<file path="src/rtl/reg_file_bank_if.sv">
// System-controller bus view of the register file bank: access requests,
// write data, and the registered read response.
interface reg_file_bank_if #(
   parameter int DATA_WIDTH   = 8,
   parameter int ADDRESS_BITS = 3
);
   logic                    R_REG_EN;
   logic                    W_REG_EN;
   logic [ADDRESS_BITS-1:0] REG_ADDRESS;
   logic [DATA_WIDTH-1:0]   W_REG_DATA;
   logic [DATA_WIDTH-1:0]   R_REG_DATA;
   logic                    R_DATA_VALID;

   modport master (
      output R_REG_EN, W_REG_EN, REG_ADDRESS, W_REG_DATA,
      input  R_REG_DATA, R_DATA_VALID
   );

   modport slave (
      input  R_REG_EN, W_REG_EN, REG_ADDRESS, W_REG_DATA,
      output R_REG_DATA, R_DATA_VALID
   );
endinterface

</file>
<file path="src/rtl/reg_file_bank.sv">
// Single-port register file with synchronous write, registered read plus
// valid strobe, and words 0..3 exported continuously as configuration taps.
module reg_file_bank #(
   parameter int DATA_WIDTH   = 8,
   parameter int ADDRESS_BITS = 3
) (
   input  logic                  CLK,
   input  logic                  RST,
   reg_file_bank_if.slave        bus,
   output logic [DATA_WIDTH-1:0] REG0,
   output logic [DATA_WIDTH-1:0] REG1,
   output logic [DATA_WIDTH-1:0] REG2,
   output logic [DATA_WIDTH-1:0] REG3
);
   localparam int DEPTH = 1 << ADDRESS_BITS;

   typedef logic [DATA_WIDTH-1:0] word_t;

   word_t mem_q [DEPTH];
   word_t mem_d [DEPTH];
   word_t rd_data_q;
   word_t rd_data_d;
   logic  rd_vld_q;
   logic  rd_vld_d;

   // Power-on configuration: words 2 and 3 carry the neighbours' default setup.
   function automatic word_t rst_word(input int idx);
      case (idx)
         2:       return word_t'(8'h82);
         3:       return word_t'(8'h20);
         default: return '0;
      endcase
   endfunction

   always_comb begin
      mem_d     = mem_q;
      rd_data_d = rd_data_q;
      rd_vld_d  = 1'b0;
      // A write wins over a simultaneous read; the read is dropped entirely.
      if (bus.W_REG_EN) begin
         mem_d[bus.REG_ADDRESS] = bus.W_REG_DATA;
      end else if (bus.R_REG_EN) begin
         rd_data_d = mem_q[bus.REG_ADDRESS];
         rd_vld_d  = 1'b1;
      end
   end

   always_ff @(posedge CLK or negedge RST) begin
      if (!RST) begin
         for (int i = 0; i < DEPTH; i++) begin
            mem_q[i] <= rst_word(i);
         end
         rd_data_q <= '0;
         rd_vld_q  <= 1'b0;
      end else begin
         mem_q     <= mem_d;
         rd_data_q <= rd_data_d;
         rd_vld_q  <= rd_vld_d;
      end
   end

   assign bus.R_REG_DATA   = rd_data_q;
   assign bus.R_DATA_VALID = rd_vld_q;

   assign REG0 = mem_q[0];
   assign REG1 = mem_q[1];
   assign REG2 = mem_q[2];
   assign REG3 = mem_q[3];
endmodule

</file>
<file path="src/flat_wrapper.sv">
// flat-port wrapper written by rule: the top's interface ports become plain ports
module reg_file_bank_flat 
#(
   parameter int DATA_WIDTH   = 8,
   parameter int ADDRESS_BITS = 3
)
  (CLK, RST, REG0, REG1, REG2, REG3, bus_R_REG_EN, bus_W_REG_EN, bus_REG_ADDRESS, bus_W_REG_DATA, bus_R_REG_DATA, bus_R_DATA_VALID);
  reg_file_bank_if #(.DATA_WIDTH(DATA_WIDTH), .ADDRESS_BITS(ADDRESS_BITS)) bus_i ();
  input  logic CLK;
  input  logic RST;
  output logic [DATA_WIDTH-1:0] REG0;
  output logic [DATA_WIDTH-1:0] REG1;
  output logic [DATA_WIDTH-1:0] REG2;
  output logic [DATA_WIDTH-1:0] REG3;
  input wire logic [$bits(bus_i.R_REG_EN)-1:0] bus_R_REG_EN;
  input wire logic [$bits(bus_i.W_REG_EN)-1:0] bus_W_REG_EN;
  input wire logic [$bits(bus_i.REG_ADDRESS)-1:0] bus_REG_ADDRESS;
  input wire logic [$bits(bus_i.W_REG_DATA)-1:0] bus_W_REG_DATA;
  output wire logic [$bits(bus_i.R_REG_DATA)-1:0] bus_R_REG_DATA;
  output wire logic [$bits(bus_i.R_DATA_VALID)-1:0] bus_R_DATA_VALID;
  assign bus_i.R_REG_EN = bus_R_REG_EN;
  assign bus_i.W_REG_EN = bus_W_REG_EN;
  assign bus_i.REG_ADDRESS = bus_REG_ADDRESS;
  assign bus_i.W_REG_DATA = bus_W_REG_DATA;
  assign bus_R_REG_DATA = bus_i.R_REG_DATA;
  assign bus_R_DATA_VALID = bus_i.R_DATA_VALID;
  reg_file_bank #(.DATA_WIDTH(DATA_WIDTH), .ADDRESS_BITS(ADDRESS_BITS)) u_core (.CLK(CLK), .RST(RST), .bus(bus_i), .REG0(REG0), .REG1(REG1), .REG2(REG2), .REG3(REG3));
endmodule
</file>
<file path="config.mk">
export PLATFORM = asap7
export DESIGN_NAME = reg_file_bank_flat
export DESIGN_NICKNAME = d
export VERILOG_FILES = /design/src/rtl/reg_file_bank_if.sv /design/src/rtl/reg_file_bank.sv /design/src/flat_wrapper.sv
export SDC_FILE = /design/constraint.sdc
export NUM_CORES = 1
export LEC_CHECK = 0
export ABC_AREA = 1
export BUFFER_PORTS_ARGS = -buffer_cell BUFx2_ASAP7_75t_R
export CAP_MARGIN = 20
export CORE_ASPECT_RATIO = 1.1
export CORE_MARGIN = 2
export CORE_UTILIZATION = 45
export CORNER = WC
export DETAILED_ROUTE_END_ITERATION = 8
export HOLD_SLACK_MARGIN = 10.0
export PLACE_DENSITY = 0.66
export SLEW_MARGIN = 20
export SYNTH_ARGS = -nofsm -noshare
export SYNTH_HDL_FRONTEND = slang
export SYNTH_SLANG_ARGS = --single-unit
export TNS_END_PERCENT = 5
</file>
<file path="constraint.sdc">
# times in ps, capacitances in fF
create_clock -name CLK -period 320 [get_ports CLK]
set_input_delay 32 -clock CLK [delete_from_list [all_inputs] [get_ports CLK]]
set_output_delay 32 -clock CLK [all_outputs]
set_load 10 [all_outputs]
</file>
# --- Yosys cells after proc, flatten, opt, wreduce, memory -nomap -nowiden ---
# Index checks and enable logic that the tools add are counted.
word_totals:
  ff_bits: 73
  in_bits: 15
  output_inout_bits: 41
  word_cells: 24
op_classes:
  order_cmp: 2
  mux: 8
  bitwise: 2
  n_reduce_logical: 2
ops:
  columns: ["cell", "n"]
  rows:
  - ["$bwmux 64", 1]
  - ["$bmux 8 s3", 1]
  - ["$demux 8 s3", 1]
  - ["$mux 8", 3]
  - ["$ge 4x4->1 const B", 1]
  - ["$lt 4x1->1 const B", 1]
  - ["$not 3->4", 1]
  - ["$mux 1", 2]
  - ["$reduce_and 2->1", 1]
  - ["$logic_and 1x1->1", 1]
  - ["$not 1->1", 1]

# --- Depth between registers and ports, before layout ---
# Gate-level depths: netlist (run 1).
depth:
  depth_word: 6
  mapped_depth: 9
  mapped_depth_nobuf: 6

# --- Worst setup path after synthesis (run 1) ---
# No wires, ideal clock.
synth_timing:
  path_type: "input to register"
  from: "in bus_W_REG_EN"
  to: "reg u_core.mem_q[3] in the netlist's numbering"
  setup_time_ps: 34.0
  arrival_time_ps: 267.5
  required_ps: 286.0
  slack_ps: 18.5
  cell_stages: 7
  n_path_buf: 3
  path_cell_list: "BUFx5 -> NAND2x1 -> OR3x1 -> BUFx3 -> BUFx3 -> NAND2x1 -> OA21x2"
synth_lines:
  columns: ["element", "line", "rtl"]
  rows:
  - ["start, declared", "flat_wrapper.sv:16", "input wire logic [$bits(bus_i.W_REG_EN)-1:0] bus_W_REG_EN;"]
  - ["end signal, assigned by index", "reg_file_bank.sv:51", "mem_q[i] <= rst_word(i);"]
  - ["end signal, assigned", "reg_file_bank.sv:56", "mem_q <= mem_d;"]
  - ["end, declared", "reg_file_bank.sv:19", "word_t mem_q [DEPTH];"]

# --- Worst setup path after layout (run 1) ---
layout_timing:
  from: "reg u_core.mem_q (netlist bit u_core.REG0[0])"
  to: "out REG0[0]"
layout_lines:
  columns: ["element", "line", "rtl"]
  rows:
  - ["end, declared", "flat_wrapper.sv:11", "output logic [DATA_WIDTH-1:0] REG0;"]
# No word-level cell between the ends.

==> results of run 1 <==
==> through the flow <==
step / total power, mW / setup TNS [ps]
global route: 0.7351 / -14.76
detailed placement: 0.5613 / 0
global placement: 0.5590 / 0
floorplan: 0.5261 / 0
finish: 0.7095 / 0
CTS: 0.6973 / 0
==> worst min-delay path: cells and delay by family <==
family	cells	cell delay, ps
simple gates	1	15
buf+inv	3	81
==> cell usage in the layout, fill, tap and decap left out <==
master / count
BUFx3: 22
OR3x1: 2
INVx1: 47
BUFx4: 9
NOR3x1: 6
INVx4: 1
TIEHIx1: 73
AND2x2: 10
BUFx2: 45
BUFx8: 2
BUFx6f: 25
BUFx5: 1
BUFx4f: 3
AOI211x1: 6
NOR2x2: 4
NAND2x1: 60
AND2x4: 1
DFFASRHQNx1: 73
NAND2x2: 1
INVx2: 2
NOR2x1: 71
AO21x1: 44
OA21x2: 24
AND3x1: 5
AOI21x1: 16
AO21x2: 4
NAND3x1: 12
==> registers in the layout, indices dropped and copies added, names as in the netlist <==
name                     cells
u_core.bus.R_REG_DATA        8
u_core.bus.R_DATA_VALID      1
u_core.REG1                  8
u_core.REG0                  8
u_core.mem_q                32
u_core.REG3                  8
u_core.REG2                  8
==> report_power, final <==
| part | total, mW | internal (mW) | switching, mW |
|---|---|---|---|
| clock | 0.130 | 0.0630 | 0.0672 |
| sequential | 0.278 | 0.242 | 0.0360 |
| combinational | 0.301 | 0.117 | 0.184 |
==> layout make-up <==
cell class                 count  area (µm²)  area share [%]
tie                           73       3.193           4.398
timing repair buffer          93       9.098           12.53
inverter                      50       2.260           3.112
multi-input combinational    266       26.33           36.27
sequential                    73       27.67           38.11
clock buffer                  14       1.487           2.048
tap                           88       2.566           3.534
==> cells by family (layout without fill, tap and decap cells) <==
family,count (synthesis),count (layout),synth area share (%)
other,1,73,0.07074
AOI/OAI and AO/OA,94,94,15.56
buffers and inverters,107,157,12.59
and+or+nand+nor,172,172,27.02
DFF,73,73,44.75
==> timing repair <==
item,4_1_cts,5_1_grt
gates resized for setup,23,49
hold buffers,11,0
setup endpoints to repair,23,32
endpoints found under the hold margin,90,0
==> final timing paths <==
check | start | to | slack (ps)
setup / recovery | u_core.REG0[0] | REG0[0] | 10
hold / removal | bus_R_REG_EN | u_core.bus.R_DATA_VALID | 16
setup reg to reg | u_core.REG1[6] | u_core.bus.R_REG_DATA[6] | 51
hold reg to reg | u_core.bus.R_REG_DATA[2] | u_core.bus.R_REG_DATA[2] | 102
max in group asynchronous | RST | u_core.REG3[5] | 161
min in group asynchronous | RST | u_core.bus.R_DATA_VALID | 17
==> metal layers <==
layer | share of wire [%] | routed length, µm | track usage (%) | up-vias
M7 | 0 | 0 | 0 | -
M6 | 0 | 0 | 0 | 0
M5 | 2.8 | 36 | 1.987 | 0
M4 | 8.6 | 111 | 1.920 | 37
M3 | 49 | 631 | 13.04 | 207
M2 | 40 | 513 | 15.36 | 2219
M1 | - | - | - | 1524
==> flow_summary.yaml, run 1 <==
floorplan:
  die-area_um2: 247.3
  core_area_um2: 132.2
  rows: 44
  initial_core_util_pct: 46.79
  dieHeight_um: 16.29
  die_w_um: 15.18
  pin_count: 56
sta:
  worstMarginPinSlew_ps: 198.8
  rsz0062_at_grt: "true"
  setup_viol: 0
  finClkSkew_ps: 5.368
  fmax_mhz: 3225
  finalHoldViolations: 0
  drv_slew: 0
  fin_crit_ps: 310.1
  finalCritPeriodShare_pct: 96.90
  timing.final.ws_setup_ps: 9.933
  hold_slack_ps: 15.75
  slew_headroom_pct: 37.86
logic_synthesis:
  synth_warnings: 1
  ys_top_cells_by_area: "DFFASRHQNx1 45%, NOR2x1 10%, NAND2x1 8.5%, AO21x1 6.2%, BUFx2 4.4%"
  synthCells: 447
  ys.flop_type: "DFFASRHQNx1"
  synthDistinctLibCells: 25
  syn_area_um2: 61.83
  synthArstFlopShare_pct: 100.0
  avgSynthCellArea_um2: 0.1383
  seq_area_frac_synth_pct: 44.75
  yosys.area.top_type: "DFFASRHQNx1"
  synth_seq_cells: 73
  synth.most_common_cell: "DFFASRHQNx1"
  netlist_top_cells_count: "73 x DFFASRHQNx1, 71 x NOR2x1, 60 x NAND2x1, 47 x INVx1, 44 x AO21x1"
  yosysTopAreaCellShare_pct: 44.75
global_route:
  grt_usage_pct: 6.637
  grt_pass1_wl_mm: 2.049
  grt.overflow.total: 0
  grt_pass1_vias: 3795
  grt_max_degree: 30
critical_path:
  path_delay_family: "flip-flops"
  critPathMaxStageDelay_ps: 116
  path_cells: "INVx1 > BUFx6f"
  cp_slowest_cell: "DFFASRHQNx1"
  arrival_ps: 278
  crit_fanout: 3
  start_kind: "register"
  endpoint_kind: "output port"
  worstPathRequired_ps: 288
  worst-path-buf-inv: 2
  worst-path-stages: 2
  rr_worst_depth: 5
  criticalPathCategory: "reg2out"
clock_tree:
  clk_latency_ps: 92
  cts_tree: "built"
  cts_max_level: 3
  cts_root_buf: "BUFx4"
  clk_pin_slew_ps: 34
  cts_setup_buffers: 0
  numCtsBuffers: 9
  cts_buffer_depth: 2
  clkSinkCount: 73
power:
  power_density_nw_per_um2: 9771
  p_leak_nw: 653.7
  peakVddDrop_uv: 4833
route:
  first_pass_iters: 2
  viasPerCell: 6.068
  drt-initial-drc-count: 72
  drt-total-wl_mm: 1.292
  drc: 0
  wl_per_cell_um: 1.967
  antenna_left: 0
  num_vias: 3987
status:
  status: "finished, final reports clean"
placement:
  place_area_um2: 68.70
  gp_congestion: 0.5429
  dp.cells: 632
  dpl_worst_slack_ps: 14.63
  port-buffer-count: 55
  hpwlAfterDp_um: 962.9
layout:
  postLayoutCoreUtil_pct: 54.94
  n_fill_cell: 692
  antennaDiodeCount: 0
  drive_gt1_share_pct: 27.07
  fin_cells: 657
  synthToLayoutAreaGrowth_pct: 17.42
  fin_nets: 581
  finalInstanceArea_um2: 72.61
run:
  cap_violations: 0
worst_hold_path:
  worstHoldPathCells: 4
  hp-class: "in2reg"
Note: power is estimated with default switching activity, not from simulation.
==> run 2, diff against run 1 <==
Settings changed: CORE_ASPECT_RATIO 1.1 to 1.5.
==> run 2 against run 1 <==
Against the previous run:
- non-clock buffer count is 4 lower
- power increased by 2.0%
- final area up 0.34%
- critical endpoint is now REG0[6]
- combinational power is essentially flat
- via count fell by 1.3%
- clock power up 13%
- critical path type unchanged
- highest routed layer unchanged
- sequential power hardly changed
- clock skew up 0.41 ps
==> flow_summary.yaml, run 2 (synthesis results as in run 1) <==
worst_hold_path:
  hold_path_end: "u_core.bus.R_REG_DATA[2]"
  hp-class: "in2reg"
  worstHoldPathCells: 4
  worstHoldStart: "bus_W_REG_EN"
sta:
  slew_headroom_pct: 60.93
  drv_slew: 0
  worstMarginPinSlew_ps: 125.0
  fmax_mhz: 3212
  rsz0062_at_grt: "true"
  finClkSkew_ps: 5.774
  tns_ps: 0
  fin_crit_ps: 311.4
  setup_viol: 0
  finalCritPeriodShare_pct: 97.30
  finalHoldViolations: 0
floorplan:
  rows: 52
  initial_core_util_pct: 46.34
  core_area_um2: 133.4
  die_w_um: 13.57
  die-area_um2: 249.1
  pin_count: 56
  dieHeight_um: 18.36
route:
  drt-initial-drc-count: 128
  m2_length_um: 458
  drt-total-wl_mm: 1.260
  viasPerCell: 5.866
  wl_m3_um: 656
  first_pass_iters: 4
  num_vias: 3936
  wl_m4_um: 110
  wl_per_cell_um: 1.878
  antenna_left: 0
  drc: 0
layout:
  antennaDiodeCount: 0
  regMostFlops: "u_core.mem_q"
  regArea_um2: 27.67
  final_cell_mix: "73 x DFFASRHQNx1, 73 x TIEHIx1, 71 x NOR2x1, 60 x NAND2x1"
  fin_cells: 671
  drive_gt1_share_pct: 27.16
  multi_input_area_um2: 26.33
  fin_nets: 577
  largest_reg_flops: 32
  postLayoutCoreUtil_pct: 54.60
  synthToLayoutAreaGrowth_pct: 17.83
  n_fill_cell: 759
critical_path:
  timing.rr.start: "u_core.REG1[5]"
  critPathMaxStageDelay_ps: 115
  crit_fanout: 3
  reg2reg_to: "u_core.bus.R_REG_DATA[5]"
  r2r_slack_ps: 43
  start_kind: "register"
  arrival_ps: 279
  rr_worst_depth: 5
  endpoint_kind: "output port"
  path_cells: "INVx1 > BUFx3"
  cp_slowest_cell: "DFFASRHQNx1"
  worstPathRequired_ps: 288
  criticalPathCategory: "reg2out"
clock_tree:
  cts_buffer_depth: 2
  clk_latency_ps: 91
  cts_tree: "built"
  cts_max_level: 3
  cts_root_buf: "BUFx4"
  numCtsBuffers: 9
  clk_pin_slew_ps: 33
  clkSinkCount: 73
power:
  p_leak_nw: 646.2
  peakVddDrop_uv: 2976
  power_density_nw_per_um2: 9929
global_route:
  grt_pass1_wl_mm: 1.974
  grt_usage_pct: 6.265
  grt_max_degree: 35
  grt.overflow.total: 0
  grt_pass1_vias: 3669
status:
  status: "finished, final reports clean"
placement:
  port-buffer-count: 55
  hpwlAfterDp_um: 959.9
  gp_congestion: 0.5807
  dp.cells: 641
run:
  cap_violations: 0
[run 2: cell count changes in the layout (fill, tap and decap cells not counted), sizes merged]
cell	before	now
BUF	107	104
INV	50	51
[run 2: how the worst max path moves through the flow]
stage                            start                        to  slack (ps)
floorplan                 bus_W_REG_EN           u_core.mem_q[3]          18
global placement    bus_REG_ADDRESS[0]  u_core.bus.R_REG_DATA[2]          11
detailed placement  bus_REG_ADDRESS[0]  u_core.bus.R_REG_DATA[2]           7
CTS                     u_core.REG1[7]                   REG1[7]         0.3
global route            u_core.REG1[5]                   REG1[5]          -4
finish                  u_core.REG0[6]                   REG0[6]           9
[run 2: through the flow]
stage	total power, mW	hold WS [ps]	worst slack [ps]	cell area [µm²]
floorplan	0.5261	-10.84	18.45	64.98
global placement	0.5592	45.59	11.28	68.69
detailed placement	0.5612	46.02	7.312	68.69
CTS	0.7136	12.32	0.2748	71.75
global route	0.7485	12.89	-4.157	72.86
finish	0.7234	14.09	8.628	72.86
[run 2: area by class of cell]
type                    count  share of cell area [%]
inverters                  50                   3.142
flip-flops and latches     73                   37.98
multi-input cells         266                   36.14
clock buffers              15                   2.361
repair buffers             89                   11.73
tie cells                  73                   4.383
clock inverters             1                  0.1001
well taps                 104                   4.162
[run 2: timing repair]
action                                  4_1_cts  5_1_grt
resized for setup                            22       41
endpoints found under the setup margin       23       30
hold endpoints to repair                     85        0
hold buffers                                 12        0
gates cloned                                  0        0
setup buffers                                 1        1
[run 2: critical path, delay by kind of cell (launching register included)]
kind	cells	cell delay (ps)
buffers and inverters	2	72
flip-flops	1	115
[run 2: where the power goes]
group | switching (mW) | internal [mW] | total (mW) | leakage, nW
clock | 0.0705 | 0.0762 | 0.147 | 30.5
sequential | 0.0361 | 0.242 | 0.278 | 181
combinational | 0.185 | 0.114 | 0.299 | 435
total | 0.291 | 0.432 | 0.723 | 646
[run 2: layer usage]
layer	track usage [%]	vias up	part of all wire, %
M1	-	1518	-
M2	13.68	2214	36
M3	13.21	167	52
M4	1.853	37	8.7
M5	1.647	0	2.7
M6	0	0	0
M7	0	-	0
==> run 3, diff against run 2 <==
Settings changed: BUFFER_PORTS_ARGS -buffer_cell BUFx2_ASAP7_75t_R to -buffer_cell BUFx3_ASAP7_75t_R.
==> run 3 against run 2 <==
Against the previous run:
- non-clock buffer count grew 13
- clock power shrank 6%
- routed wire length increased by 7.5%
- critical endpoint is now REG1[6]
==> flow_summary.yaml, run 3 (synthesis results as in run 1) <==
floorplan:
  pin_count: 56
  core_area_um2: 133.4
  die_w_um: 13.57
  dieHeight_um: 18.36
  rows: 52
  die-area_um2: 249.1
  initial_core_util_pct: 46.34
clock_tree:
  clkSinkCount: 73
  cts_tree: "built"
  cts_max_level: 3
  clk_latency_ps: 94
  numCtsBuffers: 9
  clk_pin_slew_ps: 34
  cts_buffer_depth: 2
  cts_root_buf: "BUFx4"
sta:
  timing.final.ws_setup_ps: 6.291
  slew_headroom_pct: 31.97
  rsz0062_at_grt: "true"
  fmax_mhz: 3188
  finalHoldViolations: 0
  drv_slew: 0
  worstMarginPinSlew_ps: 217.7
  finalCritPeriodShare_pct: 98.03
  finClkSkew_ps: 6.102
  setup_viol: 0
  fin_crit_ps: 313.7
layout:
  synthToLayoutAreaGrowth_pct: 20.58
  largest_reg_flops: 32
  antennaDiodeCount: 0
  regMostFlops: "u_core.mem_q"
  fin_nets: 590
  drive_gt1_share_pct: 29.31
  fin_cells: 684
  n_fill_cell: 726
  final_cell_mix: "73 x DFFASRHQNx1, 73 x TIEHIx1, 71 x NOR2x1, 60 x NAND2x1, 44 x AO21x1"
  postLayoutCoreUtil_pct: 55.88
power:
  p_leak_nw: 678.8
  power_density_nw_per_um2: 9787
  power.total_uw: 729.8
  peakVddDrop_uv: 2842
critical_path:
  worstPathRequired_ps: 288
  criticalPathCategory: "reg2out"
  rr_worst_depth: 5
  critPathMaxStageDelay_ps: 117
  path_cells: "INVx1 > BUFx6f"
  start_kind: "register"
  crit_fanout: 3
  endpoint_kind: "output port"
  arrival_ps: 282
  cp_slowest_cell: "DFFASRHQNx1"
placement:
  gp_congestion: 0.5506
  dp.cells: 639
  dpl_worst_slack_ps: 22.64
  port-buffer-count: 55
  hpwlAfterDp_um: 961.5
route:
  antenna_left: 0
  num_vias: 4093
  wl_per_cell_um: 1.981
  drc: 0
  drt-total-wl_mm: 1.355
  first_pass_iters: 4
  drt-initial-drc-count: 151
  viasPerCell: 5.984
global_route:
  grt_usage_pct: 6.750
  grt.overflow.total: 0
  grt_pass1_vias: 3807
  grt_pass1_wl_mm: 2.098
  grt_max_degree: 32
run:
  cap_violations: 0
status:
  status: "finished, final reports clean"
worst_hold_path:
  hp-class: "in2reg"
  worstHoldPathCells: 3
[run 3: cell count changes in the layout (fill, tap and decap cells not counted)]
cell and change:
BUFx3 +12, INVx2 +3, BUFx8 +1, INVx3 +1, BUFx5 +1, BUFx10 -2, INVx1 -3, BUFx2 -9
BUFx6f +11, BUFx4f -4, INVx4 +2
[run 3: final timing paths]
check	from	to	slack, ps
min in group asynchronous	RST	u_core.mem_q[15]	30
max in group asynchronous	RST	u_core.REG2[7]	142
worst min register to register	u_core.bus.R_REG_DATA[1]	u_core.bus.R_REG_DATA[1]	103
worst min-delay path	bus_W_REG_EN	u_core.bus.R_DATA_VALID	15
worst max-delay path	u_core.REG1[6]	REG1[6]	6
worst max register to register	u_core.REG1[5]	u_core.bus.R_REG_DATA[5]	37
[run 3: through the flow]
stage          TNS (ps)  cell area, µm²  hold slack (ps)
3_5_place_dp          0           69.20            63.98
3_3_place_gp          0           69.20            61.86
5_1_grt          -43.82           74.56            14.90
4_1_cts               0           73.03            12.96
2_1_floorplan         0           64.98           -10.84
6_report              0           74.56            14.90
[run 3: where the power goes]
group | internal (mW) | switching [mW]
Combinational | 0.125 | 0.187
Clock | 0.0628 | 0.0753
Sequential | 0.241 | 0.0374
[run 3: per-layer routing]
| layer | up-vias | routed length [µm] | track usage (%) |
|---|---|---|---|
| M7 | - | 0 | 0 |
| M3 | 192 | 749 | 14.82 |
| M5 | 0 | 36 | 1.710 |
| M1 | 1544 | - | - |
| M6 | 0 | 0 | 0 |
| M4 | 42 | 104 | 1.966 |
| M2 | 2315 | 465 | 14.07 |
[run 3: area by class of cell]
class	count	area, µm²	area share [%]
multi-input cells	266	26.33	35.31
flip-flops and latches	73	27.67	37.11
clock buffers	12	1.341	1.799
clock inverters	4	0.3208	0.4302
well taps	104	3.033	4.067
repair buffers	102	10.34	13.86
inverters	50	2.333	3.129
tie cells	73	3.193	4.282
[run 3: repair_timing]
| action | CTS | global route |
|---|---|---|
| endpoints found under the hold margin | 93 | 0 |
| setup endpoints to repair | 3 | 27 |
| gates resized for setup | 5 | 52 |
| hold buffers | 28 | 0 |
| setup buffers | 0 | 1 |
[run 3: worst max-delay path, delay by kind of cell (launching register included)]
family / cells / cell delay [ps]
flip-flops: 1 / 117
buffers and inverters: 2 / 71
